===== src/rtl/hi_low_pkg.sv =====
// Shared types and helpers for the hi/low guessing game sequencer.
// Latency: none (constants, enums and pure functions only).
// Backpressure: not applicable.
package hi_low_pkg;

  // Grade codes consumed by the hiLow seven-segment decoder
  localparam logic [2:0] RES_NONE = 3'd0;
  localparam logic [2:0] RES_LOW  = 3'd1;
  localparam logic [2:0] RES_HIGH = 3'd2;
  localparam logic [2:0] RES_WIN  = 3'd3;
  localparam logic [2:0] RES_LOSE = 3'd4;

  // Largest guess budget (playSwitch == 2'b00)
  localparam int MAX_GUESSES = 4;

  // Game phases
  typedef enum logic [1:0] {
    ST_IDLE = 2'd0,
    ST_PLAY = 2'd1,
    ST_WIN  = 2'd2,
    ST_LOSE = 2'd3
  } state_t;

  // One LFSR-style step from the seed; an all-zero seed would lock up,
  // so it is replaced by 4'h1 before stepping.
  function automatic logic [3:0] rand_step(input logic [3:0] seed);
    logic [3:0] x;
    x = (seed == 4'h0) ? 4'h1 : seed;
    return {x[2:0], x[3] ^ x[2]};
  endfunction

  // Guess budget for a difficulty setting: 4 - playSwitch
  function automatic logic [2:0] guess_budget(input logic [1:0] play);
    return 3'(MAX_GUESSES) - {1'b0, play};
  endfunction

  // Thermometer code of remaining guesses: (1 << n) - 1
  function automatic logic [3:0] guesses_to_leds(input logic [2:0] n);
    logic [3:0] leds;
    case (n)
      3'd0:    leds = 4'b0000;
      3'd1:    leds = 4'b0001;
      3'd2:    leds = 4'b0011;
      3'd3:    leds = 4'b0111;
      default: leds = 4'b1111;
    endcase
    return leds;
  endfunction

endpackage


===== src/rtl/button_cond.sv =====
// Conditions one active-low async pushbutton into a single-cycle press pulse.
// Latency: button low before edge k -> pulse in the cycle after edge k+1+DB_CYCLES.
// Backpressure: none; holding the button gives one pulse, short glitches are dropped.
module button_cond #(
  parameter int DB_CYCLES = 4
) (
  input  logic clk,
  input  logic reset,
  input  logic but_n,
  output logic press_pulse
);

  // Counter only has to reach DB_CYCLES-1; keep at least one bit.
  localparam int CNT_W = (DB_CYCLES > 1) ? $clog2(DB_CYCLES) : 1;
  localparam logic [CNT_W-1:0] CNT_LAST = CNT_W'(DB_CYCLES - 1);

  logic             sync1_q, sync1_d;
  logic             sync2_q, sync2_d;
  logic             db_q,    db_d;
  logic [CNT_W-1:0] cnt_q,   cnt_d;
  logic             pulse_q, pulse_d;

  // Synchronize, count consecutive disagreeing samples, flip the debounced
  // level on the DB_CYCLES-th one, and flag the 1->0 transition.
  always_comb begin
    sync1_d = but_n;
    sync2_d = sync1_q;
    db_d    = db_q;
    cnt_d   = '0;
    if (sync2_q != db_q) begin
      if (cnt_q == CNT_LAST) begin
        db_d = sync2_q;
      end else begin
        cnt_d = cnt_q + 1'b1;
      end
    end
    pulse_d = db_q & ~db_d;
  end

  // Conditioning state; reset means "button released", counter clear.
  always_ff @(posedge clk) begin
    if (reset) begin
      sync1_q <= 1'b1;
      sync2_q <= 1'b1;
      db_q    <= 1'b1;
      cnt_q   <= '0;
      pulse_q <= 1'b0;
    end else begin
      sync1_q <= sync1_d;
      sync2_q <= sync2_d;
      db_q    <= db_d;
      cnt_q   <= cnt_d;
      pulse_q <= pulse_d;
    end
  end

  assign press_pulse = pulse_q;

endmodule


===== src/rtl/hi_low_game_ctrl.sv =====
// Hi/low game sequencer: conditions buttons, draws target, grades guesses, counts budget.
// Latency: outputs update one edge after a press pulse (edge k+2+DB_CYCLES from button low).
// Backpressure: none; presses outside PLAY are ignored, new-game overrides a same-cycle guess.
module hi_low_game_ctrl
  import hi_low_pkg::*;
#(
  parameter int DB_CYCLES = 4
) (
  input  logic       clk,
  input  logic       reset,
  input  logic [3:0] seedSwitch,
  input  logic [1:0] playSwitch,
  input  logic [3:0] guessSwitch,
  input  logic       randBut,
  input  logic       hiLowBut,
  output logic [3:0] target,
  output logic       reveal,
  output logic [2:0] result,
  output logic [3:0] greenLEDs
);

  logic rand_press;
  logic guess_press;

  button_cond #(.DB_CYCLES(DB_CYCLES)) u_rand_cond (
    .clk         (clk),
    .reset       (reset),
    .but_n       (randBut),
    .press_pulse (rand_press)
  );

  button_cond #(.DB_CYCLES(DB_CYCLES)) u_guess_cond (
    .clk         (clk),
    .reset       (reset),
    .but_n       (hiLowBut),
    .press_pulse (guess_press)
  );

  state_t     state_q,   state_d;
  logic [3:0] target_q,  target_d;
  logic [2:0] guesses_q, guesses_d;
  logic [2:0] result_q,  result_d;
  logic [3:0] leds_q,    leds_d;
  logic       reveal_q,  reveal_d;
  logic [2:0] guesses_dec;

  // Next-state: a new-game press always wins; a guess is graded only in PLAY.
  // Display outputs are derived from the next state so they are all registered.
  always_comb begin
    state_d     = state_q;
    target_d    = target_q;
    guesses_d   = guesses_q;
    result_d    = result_q;
    guesses_dec = guesses_q - 3'd1;

    if (rand_press) begin
      target_d  = rand_step(seedSwitch);
      guesses_d = guess_budget(playSwitch);
      result_d  = RES_NONE;
      state_d   = ST_PLAY;
    end else if (guess_press && (state_q == ST_PLAY)) begin
      if (guessSwitch == target_q) begin
        result_d = RES_WIN;
        state_d  = ST_WIN;
      end else begin
        // PLAY always holds at least one guess, so this never wraps
        guesses_d = guesses_dec;
        if (guesses_dec == 3'd0) begin
          result_d = RES_LOSE;
          state_d  = ST_LOSE;
        end else if (guessSwitch > target_q) begin
          result_d = RES_HIGH;
        end else begin
          result_d = RES_LOW;
        end
      end
    end

    leds_d   = guesses_to_leds(guesses_d);
    reveal_d = (state_d == ST_WIN) || (state_d == ST_LOSE);
  end

  // Game state and registered outputs; reset returns to IDLE with target 0.
  always_ff @(posedge clk) begin
    if (reset) begin
      state_q   <= ST_IDLE;
      target_q  <= 4'h0;
      guesses_q <= 3'd0;
      result_q  <= RES_NONE;
      leds_q    <= 4'b0000;
      reveal_q  <= 1'b0;
    end else begin
      state_q   <= state_d;
      target_q  <= target_d;
      guesses_q <= guesses_d;
      result_q  <= result_d;
      leds_q    <= leds_d;
      reveal_q  <= reveal_d;
    end
  end

  assign target    = target_q;
  assign reveal    = reveal_q;
  assign result    = result_q;
  assign greenLEDs = leds_q;

endmodule


===== config.mk =====
export PLATFORM = ihp-sg13g2
export DESIGN_NAME = hi_low_game_ctrl
export DESIGN_NICKNAME = d
export VERILOG_FILES = /design/src/rtl/hi_low_pkg.sv /design/src/rtl/button_cond.sv /design/src/rtl/hi_low_game_ctrl.sv
export SDC_FILE = /design/constraint.sdc
export NUM_CORES = 1
export LEC_CHECK = 0
export BUFFER_PORTS_ARGS = -buffer_cell sg13g2_buf_1
export CORE_UTILIZATION = 54
export CTS_CLUSTER_SIZE = 7
export DETAILED_ROUTE_END_ITERATION = 10
export PLACE_DENSITY = 0.88
export SKIP_CTS_REPAIR_TIMING = 1
export SLEW_MARGIN = 20
export SYNTH_ARGS = -nofsm -noshare
export SYNTH_HDL_FRONTEND = slang
export SYNTH_HIERARCHICAL = 1
export SYNTH_SLANG_ARGS = --single-unit

===== constraint.sdc =====
create_clock -name clk -period 1.16 [get_ports clk]
set_input_delay 0.058 -clock clk [delete_from_list [all_inputs] [get_ports clk]]
set_output_delay 0.058 -clock clk [all_outputs]
set_load 0.01 [all_outputs]

* Word level (Yosys, flattened, before mapping)
Cells that the tools add are included.
Storage, ports and cells: bits in registers 29, bits of input ports 14, output and inout bits 12, word-level logic and storage cells 63
Operators by class: $add $sub $neg 4, magnitude comparators 1, equal/unequal tests 11, multiplexer cells 16, bitwise operators 7, reduce and logical (&&, ||, !) cells 8
Operators by type and width (number):
- 4-bit case mux with 4 select lines | 1
- 3-bit two-way mux | 5
- 2-bit two-way mux | 5
- 2-bit == test, second input constant | 4
- 3-bit by 2-bit == test with 1-bit output, second input constant | 2
- 3-bit logical NOT | 2
- 3-bit OR reduction | 2
- 2-bit by 1-bit adder with 2-bit output, second input constant | 2
- 4-bit == test | 1
- 4-bit greater-than comparator | 1
- 4-bit logical NOT | 1
- 1-bit two-way mux | 4
- 4-bit two-way mux | 1
- 1-bit inverter | 4
- 3-bit by 1-bit == test with 1-bit output, second input constant | 1
- 3-bit by 1-bit subtractor with 3-bit output, second input constant | 1
- 3-bit by 2-bit subtractor with 3-bit output, first input constant | 1
- 1-bit bitwise AND | 2
- 2-bit by 1-bit == test with 1-bit output, second input constant | 1
- 1-bit inequality test | 2
- 2-bit OR reduction | 1
- 1-bit logical AND | 1
- 1-bit logical OR | 1
- 1-bit XOR | 1

* Depth between registers and ports, before layout
Gate-level depths: netlist (run 1).
depth in word-level cells 8, gate-level depth with buffers 6, gate-level depth less buffers 5

* By module
Netlist (run 1), hierarchy kept.
By module, submodules not included:
- hi_low_game_ctrl | instances 1, cells each 99, area each 1529.5 um^2, sequential area each 734.8 um^2
- button_cond | instances 2, cells each 18, area each 426.4 um^2, sequential area each 293.9 um^2

* Least setup slack after synthesis (run 1)
No wires, ideal clock.
kind reg-to-reg, start reg target_q[2] (netlist: target[2]), end reg leds_q[0] (netlist: greenLEDs[0]), library setup time 133 ps, arrival time 893 ps, data required time 1027 ps, slack 134 ps, cell stages (with the launch flop) 7, path buffers 1, clock period less this slack 1026 ps, cell sequence dfrbpq_1 -> xnor2_1 -> nand4_1 -> buf_4 -> a21o_1 -> o21ai_1 -> nand3_1
On the way: cells in the longest elaborated chain, start to end 6, elaborated cells between the ends (all ways) 9, those cells by class eq/ne: 4; mux: 4; reduce/logical: 1
RTL lines:
- start, declared | line hi_low_game_ctrl.sv:40 | logic [3:0] target_q, target_d;
- start signal, assigned | line hi_low_game_ctrl.sv:94 | target_q <= target_d;
- 4-bit == test (*) | line hi_low_game_ctrl.sv:62 | if (guessSwitch == target_q) begin
- 3-bit two-way mux (*) | line hi_low_game_ctrl.sv:62
- 3-bit two-way mux (*) | line hi_low_game_ctrl.sv:61 | end else if (guess_press && (state_q == ST_PLAY)) begin
- 3-bit two-way mux (*) | line hi_low_game_ctrl.sv:56 | if (rand_press) begin
- 3-bit by 2-bit == test with 1-bit output (tied with other cells) | line hi_low_pkg.sv:40 | case (n)
- 4-bit case mux with 4 select lines (*) | line hi_low_pkg.sv:40
- end signal, assigned | line hi_low_game_ctrl.sv:97 | leds_q <= leds_d;
- end, declared | line hi_low_game_ctrl.sv:43 | logic [3:0] leds_q, leds_d;
Every way passes the cells marked *; elsewhere a longest branch is shown, timed or not. A chain may end at the register's enable or synchronous reset.

* Worst setup path after layout (run 1)
start reg target_q[1] (netlist: target[1]), end reg leds_q[0] (netlist: greenLEDs[0])
The elaborated chain is that of the path after synthesis.

==> results_dict.tcl, run 1 <==
set metrics [dict create \
    r2r-start "target[1]" \
    synthCells 135 \
    yosysSeqAreaShare 0.555 \
    multi_input_area_sq_um 933 \
    dieArea_sq_mm 0.0103 \
    min_to "u_guess_cond/sync1_q" \
    grt.busiest_layer "Metal2" \
    insertedDiodeCount 0 \
    clk_path_buf_depth 2 \
    worst_slack_ns -0.0192 \
    cts_num_sinks 27 \
    grt_overflow 0 \
    p_per_area_mw_per_mm2 547 \
    use_metal2 0.157 \
    regArea_sq_mm 0.00133 \
    finalSetupViolations 2 \
    placementRows 17 \
    path_class "reg2reg" \
    p_seq_frac 0.789 \
    grt_pass1_wl_microns 6060 \
    slew_headroom 0.917 \
    combPwrFrac 0.037 \
    worstMarginPinSlew_ns 0.208 \
    whs_ns 0.0232 \
    cts_tree "built" \
    ys_types 27 \
    outcome "complete, but fails checks" \
    synth_common_cells "27 x dfrbpq_1, 11 x inv_1" \
    r2r_setup_slack_ns -0.02 \
    crit_arrival_ns 1.27 \
    use_metal4 0 \
    switching_share 0.141 \
    nets 216 \
    tns_ns -0.0267 \
    rsz0062_at_grt "yes" \
    dpl.hpwl_microns 3020 \
    wl_microns 3760 \
    drive_above_1_share 0.0647 \
    hp-start "hiLowBut" \
    h-tree-depth 2 \
    critPathLaunchType "flip-flop" \
    num-fill-cells 205 \
    p_int_w 0.00134 \
    grt_use_total 0.0528 \
    end_kind "flip-flop" \
    first_pass_iters 4 \
    viasPerCell 5.08 \
    wl_metal2_microns 2290 \
    clock_power_share 0.174 \
    synth_top_cell_area_share 0.555 \
    antenna_left 0 \
    ioPinCount 26 \
    violations "setup timing" \
    ys_ff_latch 27 \
    hp-class "in2reg" \
    drc 0 \
    drt_iter0_drc 74 \
    nWellTaps 0 \
    clock_latency_ns 0.21 \
    r2r-end "greenLEDs[0]" \
    wl_metal3_microns 1400 \
    post_drt_wl_per_cell_microns 18.7 \
    cp_max_fo 4 \
    p_leak_nw 97.3 \
    drv_fanout 0 \
    period_needed_ns 1.18 \
    antenna_found_initial 0 \
    r2r_cells 7 \
    synth_top_area_cell "dfrbpq_1" \
    vdd_drop_max_mv 4.99 \
    avgSynthCellArea_sq_um 17.6 \
    ys.flop_type "dfrbpq_1" \
    wl_metal4_microns 77 \
    switchingPower_w 0.000221 \
    yosys_warnings 5 \
    grt_start_max_net_pins 9 \
    syn-cell-area_sq_mm 0.00238 \
    die_w_microns 101 \
    fp.dieH_microns 101 \
    hold_viol_final 0 \
    clock-root-buffer "buf_2" \
    start_util 0.564 \
    hold_depth 2 \
    vias 1022 \
    numPortBuffers 25 \
    use_metal3 0.0668 \
    place_congestion 0.523 \
    coreArea_sq_mm 0.00423 \
    clock_skew_ns 0.00880 \
    crit_required_ns 1.25 \
    maxCapViolations 0 \
    grt_pass1_vias 1005 \
    path_clk_slew_ns 0.08 \
    synth_most_common_cell "dfrbpq_1" \
    slew_violations 0 \
    cts_buffers 5 \
    area_growth_pct 20.2 \
    synth_area_leaders "dfrbpq_1 56%, xnor2_1 5.5%, a21o_1 3.7%, a21oi_1 3.4%, nor3_1 3.4%" \
    post-route-period-util 1.02 \
    clock.fmax_ghz 0.848 \
]
[state kept, by name, indices dropped and copies added (netlist names)]
signal / count
u_guess_cond/press_pulse: 1
u_rand_cond/cnt_q: 2
result: 3
reveal: 1
u_guess_cond/cnt_q: 2
u_rand_cond/sync1_q: 1
state_q: 1
u_rand_cond/sync2_q: 1
u_guess_cond/db_q: 1
u_rand_cond/press_pulse: 1
u_guess_cond/sync1_q: 1
greenLEDs: 3
u_guess_cond/sync2_q: 1
guesses_q: 3
target: 4
u_rand_cond/db_q: 1
[power by group through the flow]
stage               Clock, W  Sequential, W  Combinational (W)
floorplan                  0        0.00126          0.0000278
detailed placement         0        0.00126          0.0000515
global route        0.000313        0.00123          0.0000650
global placement           0        0.00126          0.0000493
CTS                 0.000277        0.00123          0.0000517
finish              0.000273        0.00124          0.0000573
[logic make-up after synthesis]
family          after synthesis  share of synthesized area
simple gates                 55                      0.218
compound gates               26                      0.113
buf+inv                      14                     0.0442
xor+xnor                     10                     0.0609
flops                        27                      0.555
other cells                   3                    0.00914
[worst max-delay path, stage by stage, from the launching register on]
cell      delay (ns)
dfrbpq_1        0.21
xnor2_1         0.10
nand4_1         0.14
buf_2           0.12
buf_1           0.07
a21o_1          0.11
o21ai_1         0.19
nand3_1         0.11
[stage by stage]
step                setup slack (ns)  utilization  cells  instance area, sq um  total power [W]
floorplan                      0.134            -    159                  2560          0.00129
global placement              0.0453        0.651    189                  2750          0.00131
detailed placement           -0.0250        0.651    189                  2750          0.00131
CTS                          -0.0586        0.663    195                  2800          0.00156
global route                  -0.101        0.678    201                  2860          0.00161
finish                       -0.0192        0.678    201                  2860          0.00157
[layout by cell type (no fill, tap or decap), drive strengths merged, types with 4 or more instances in the layout]
cell type / n
xnor2: 9
inv: 12
nand2b: 4
dfrbpq: 27
a21oi: 9
tiehi: 27
or2: 4
nand2: 9
nor3: 11
buf: 43
nor2: 8
nand3: 4
o21ai: 8
a21o: 7
[worst max path at each step]
stage | startpoint | end | slack (ns) | cells past startpoint
2_1_floorplan | target[2] | greenLEDs[0] | 0.13 | 6
3_3_place_gp | target[0] | greenLEDs[2] | 0.05 | 6
3_5_place_dp | target[0] | greenLEDs[2] | -0.02 | 6
4_1_cts | target[0] | greenLEDs[2] | -0.06 | 6
5_1_grt | target[3] | greenLEDs[0] | -0.10 | 7
6_report | target[1] | greenLEDs[0] | -0.02 | 7
[cell type report]
type / count / area share
clock inverters: 1 / 0.00190
tie cells: 27 / 0.0684
multi-input cells: 91 / 0.326
flip-flops and latches: 27 / 0.464
inverters: 11 / 0.0209
clock buffers: 5 / 0.0158
repair buffers: 39 / 0.103
[metal layers]
layer | vias up | share of wire
Metal4 | 0 | 0.020
Metal3 | 21 | 0.37
Metal2 | 417 | 0.61
Metal5 | - | 0
Metal1 | 584 | -
Note: power is estimated with default switching activity, not from simulation.
==> inputs of run 2 (changes only) <==
BUFFER_PORTS_ARGS = -buffer_cell sg13g2_buf_2   (was -buffer_cell sg13g2_buf_1)
RECOVER_POWER = 50   (was not set)
==> results_dict.tcl, run 2 (synthesis results as in run 1) <==
set metrics [dict create \
    outcome "completed" \
    critPathLaunchType "flip-flop" \
    path_clk_slew_ns 0.08 \
    coreArea_sq_mm 0.00423 \
    die_w_microns 101 \
    clock-root-buffer "buf_2" \
    path_class "reg2reg" \
    dieArea_sq_mm 0.0103 \
    dpl_cell_area_sq_mm 0.00281 \
    cp_max_fo 7 \
    cts_buffers 5 \
    vias 1126 \
    crit_arrival_ns 1.19 \
    drive_above_1_share 0.155 \
    slowest_stage "dfrbpq_1" \
    grt_pass1_vias 1090 \
    cpLargestDelayFamily "simple AND/OR/NAND/NOR gates" \
    first_pass_iters 4 \
    p_per_area_mw_per_mm2 531 \
    use_metal3 0.0774 \
    grt_overflow 0 \
    antenna_found_initial 0 \
    instances_no_fill 206 \
    clock_skew_ns 0.0120 \
    cts_num_sinks 27 \
    nWellTaps 0 \
    maxCapViolations 0 \
    max_stage_delay_ns 0.21 \
    clk_path_buf_depth 2 \
    slew_headroom 0.893 \
    ioPinCount 26 \
    place_congestion 0.520 \
    use_metal4 0 \
    hold_viol_final 0 \
    path_cells "xnor2_1 > nand4_1 > buf_2 > buf_2 > nand4_1 > nand4_1 > nand3_1" \
    tns_ns 0 \
    grt_start_max_net_pins 8 \
    worst_slack_ns 0.0514 \
    dp.cells 191 \
    crit_required_ns 1.24 \
    grt_use_total 0.0584 \
    fp.dieH_microns 101 \
    h-tree-depth 2 \
    numPortBuffers 25 \
    largest_reg_flops 4 \
    viasPerCell 5.47 \
    wl_microns 4170 \
    dpl.hpwl_microns 3350 \
    dpl_worst_slack_ns -0.0532 \
    area_growth_pct 24.4 \
    grt.busiest_layer "Metal2" \
    final_util 0.702 \
    slew_violations 0 \
    clock_latency_ns 0.21 \
    antenna_left 0 \
    period_needed_ns 1.11 \
    insertedDiodeCount 0 \
    start_util 0.564 \
    p_leak_nw 95.7 \
    placementRows 17 \
    end_kind "flip-flop" \
    fin_area_sq_mm 0.00296 \
    critPathBufInv 2 \
    finalSetupViolations 0 \
    use_metal2 0.169 \
    worst_path_most_repeated_cell "nand4_1" \
    drc 0 \
    hp-class "in2reg" \
    vdd_drop_max_mv 3.44 \
    worstMarginPinSlew_ns 0.268 \
    clock.fmax_ghz 0.902 \
    drt_iter0_drc 77 \
    layout_common_cells "27 x tiehi, 25 x buf_2, 25 x dfrbpq_1" \
    cts_tree "built" \
    grt_pass1_wl_microns 6750 \
    post_drt_wl_per_cell_microns 20.2 \
    drv_fanout 0 \
    post-route-period-util 0.956 \
    nets 221 \
    final_common_cell "tiehi" \
]
run 2: final cells by class:
class	instances	area, sq um
flip-flops and latches	27	1330
fillers	190	1260
multi-input cells	91	949
repair buffers	44	383
tie cells	27	196
inverters	11	59.9
clock buffers	5	45.4
clock inverters	1	5.44
run 2: metrics by stage:
step,hold WS [ns],power (W)
2_1_floorplan,0.111,0.00129
3_3_place_gp,0.221,0.00131
3_5_place_dp,0.225,0.00132
4_1_cts,0.00403,0.00157
5_1_grt,0.0219,0.00162
6_report,0.0369,0.00157
run 2: worst reg2reg max path: cells and delay by family, from the launching register on:
family | cells | stage delay, ns
AND/OR/NAND/NOR | 4 | 0.43
buffers and inverters | 2 | 0.24
flip-flops | 1 | 0.21
XOR/XNOR | 1 | 0.10
run 2: final timing paths:
path	start	end	slack, ns	cells after the start
max	target[1]	greenLEDs[0]	0.05	7
min	seedSwitch[2]	target[3]	0.04	3
max reg2reg	target[1]	greenLEDs[0]	0.05	7
min reg2reg	u_guess_cond/sync1_q	u_guess_cond/sync2_q	0.31	1
run 2: metal layers:
metal,wire length [microns],vias to the layer above
Metal5,5,-
Metal2,2500,496
Metal4,116,2
Metal1,-,597
Metal3,1550,31
run 2: report_power, final:
group	internal [W]	switching [W]	total [W]
Clock	0.0000895	0.000182	0.000272
Sequential	0.00123	0.00000368	0.00124
Combinational	0.0000315	0.0000352	0.0000668
Total	0.00135	0.000221	0.00157
==> inputs of run 3 (changes only) <==
CORE_UTILIZATION = 49   (was 54)
GPL_TIMING_DRIVEN = 0   (was not set)
PLACE_DENSITY = 0.84   (was 0.88)
SKIP_LAST_GASP = 1   (was not set)
clock period = 1.01 ns   (was 1.16 ns; I/O delays follow)
==> results_dict.tcl, run 3 (synthesis results as in run 1) <==
set metrics [dict create \
    violations "setup timing" \
    finalSetupViolations 10 \
    clock_skew_ns 0.00334 \
    rsz0062_at_grt "yes" \
    final_util 0.671 \
    vdd_drop_max_mv 4.31 \
    clock.fmax_ghz 0.870 \
    end_kind "flip-flop" \
    hp-class "in2reg" \
    grt_pass1_wl_microns 6970 \
    place_congestion 0.469 \
    drc 0 \
    cts_tree "built" \
    drive_above_1_share 0.217 \
    antenna_found_initial 0 \
    numPortBuffers 25 \
    largest_reg_flops 4 \
    cts_num_sinks 27 \
    hold_viol_final 0 \
    h-tree-depth 2 \
    nWellTaps 0 \
    clk_path_buf_depth 2 \
    fp.dieH_microns 105 \
    slew_violations 0 \
    layout_common_cells "29 x buf_2, 27 x tiehi, 23 x dfrbpq_1" \
    cts_buffers 5 \
    critPathLaunchType "flip-flop" \
    whs_ns 0.0549 \
    crit_required_ns 1.11 \
    fin_area_sq_mm 0.00316 \
    grt_overflow 0 \
    clock_latency_ns 0.20 \
    nets 230 \
    maxCapViolations 0 \
    period_needed_ns 1.15 \
    p_per_area_mw_per_mm2 586 \
    crit_arrival_ns 1.24 \
    wl_metal3_microns 1600 \
    p_leak_nw 116 \
    area_growth_pct 32.5 \
    ioPinCount 26 \
    path_class "reg2reg" \
    grt_start_max_net_pins 9 \
    post-route-period-util 1.14 \
    wl_metal4_microns 211 \
    dpl_cell_area_sq_mm 0.00282 \
    cp_max_fo 7 \
    antenna_left 0 \
    worst_slack_ns -0.139 \
    coreArea_sq_mm 0.00470 \
    grt_pass1_vias 1072 \
    first_pass_iters 4 \
    worstMarginPinSlew_ns 0.280 \
    power_w 0.00185 \
    post_drt_wl_per_cell_microns 21.1 \
    drv_fanout 0 \
    final_common_cell "buf_2" \
    dpl_worst_slack_ns -0.231 \
    vias 1192 \
    placementRows 18 \
    grt_use_total 0.0587 \
    path_clk_slew_ns 0.08 \
    wl_microns 4590 \
    die_w_microns 105 \
    clock-root-buffer "buf_2" \
    start_util 0.507 \
    drt_iter0_drc 70 \
    slew_headroom 0.888 \
    outcome "complete, but fails checks" \
    dieArea_sq_mm 0.0110 \
    insertedDiodeCount 0 \
    dpl.hpwl_microns 3340 \
    wl_metal2_microns 2780 \
    viasPerCell 5.49 \
]
run 3: cell count changes in the layout (fill, tap and decap cells not counted), moves of 2 or more:
cell           change
buf_2              +4
buf_8              +4
dfrbpq_1           -2
dfrbpq_2           +2
dlygate4sd3_1      +2
inv_1              -2
inv_2              +2
run 3: final timing paths:
path | slack (ns) | cells past startpoint | from | to
setup reg to reg | -0.14 | 8 | target[1] | greenLEDs[0]
hold / removal | 0.05 | 3 | seedSwitch[0] | target[1]
hold reg to reg | 0.30 | 1 | u_rand_cond/sync1_q | u_rand_cond/sync2_q
setup / recovery | -0.14 | 8 | target[1] | greenLEDs[0]
run 3: final cells by class:
class / instances / area [sq um]
tie: 27 / 196
buffer: 3 / 45.4
sequential: 27 / 1330
timing repair buffer: 50 / 501
clock buffer: 7 / 59.9
inverter: 11 / 63.5
fill: 226 / 1550
multi-input combinational: 91 / 956
clock inverter: 1 / 5.44
run 3: stage by stage:
stage	instances	setup TNS, ns
floorplan	159	0
global placement	184	-0.200
detailed placement	189	-1.31
CTS	197	-1.61
global route	217	-1.70
finish	217	-0.669
run 3: power breakdown:
group / total (W) / internal [W] / switching (W)
registers: 0.00142 / 0.00141 / 0.00000413
clock network: 0.000344 / 0.000125 / 0.000219
logic: 0.0000891 / 0.0000463 / 0.0000428
total: 0.00185 / 0.00158 / 0.000266
run 3: worst max-delay path, cell delays in order, from the launching register on:
cell and delay (ns):
dfrbpq_2 0.22, xnor2_1 0.09, nand4_1 0.13, buf_4 0.11, buf_8 0.08, a21o_1 0.11
o21ai_1 0.11, buf_2 0.13, nand3_1 0.06
run 3: metal layers:
metal / vias to the layer above / track usage / share of wire
Metal4: 0 / 0.00181 / 0.046
Metal1: 617 / - / -
Metal5: - / 0 / 0
Metal2: 530 / 0.176 / 0.61
Metal3: 45 / 0.0721 / 0.35
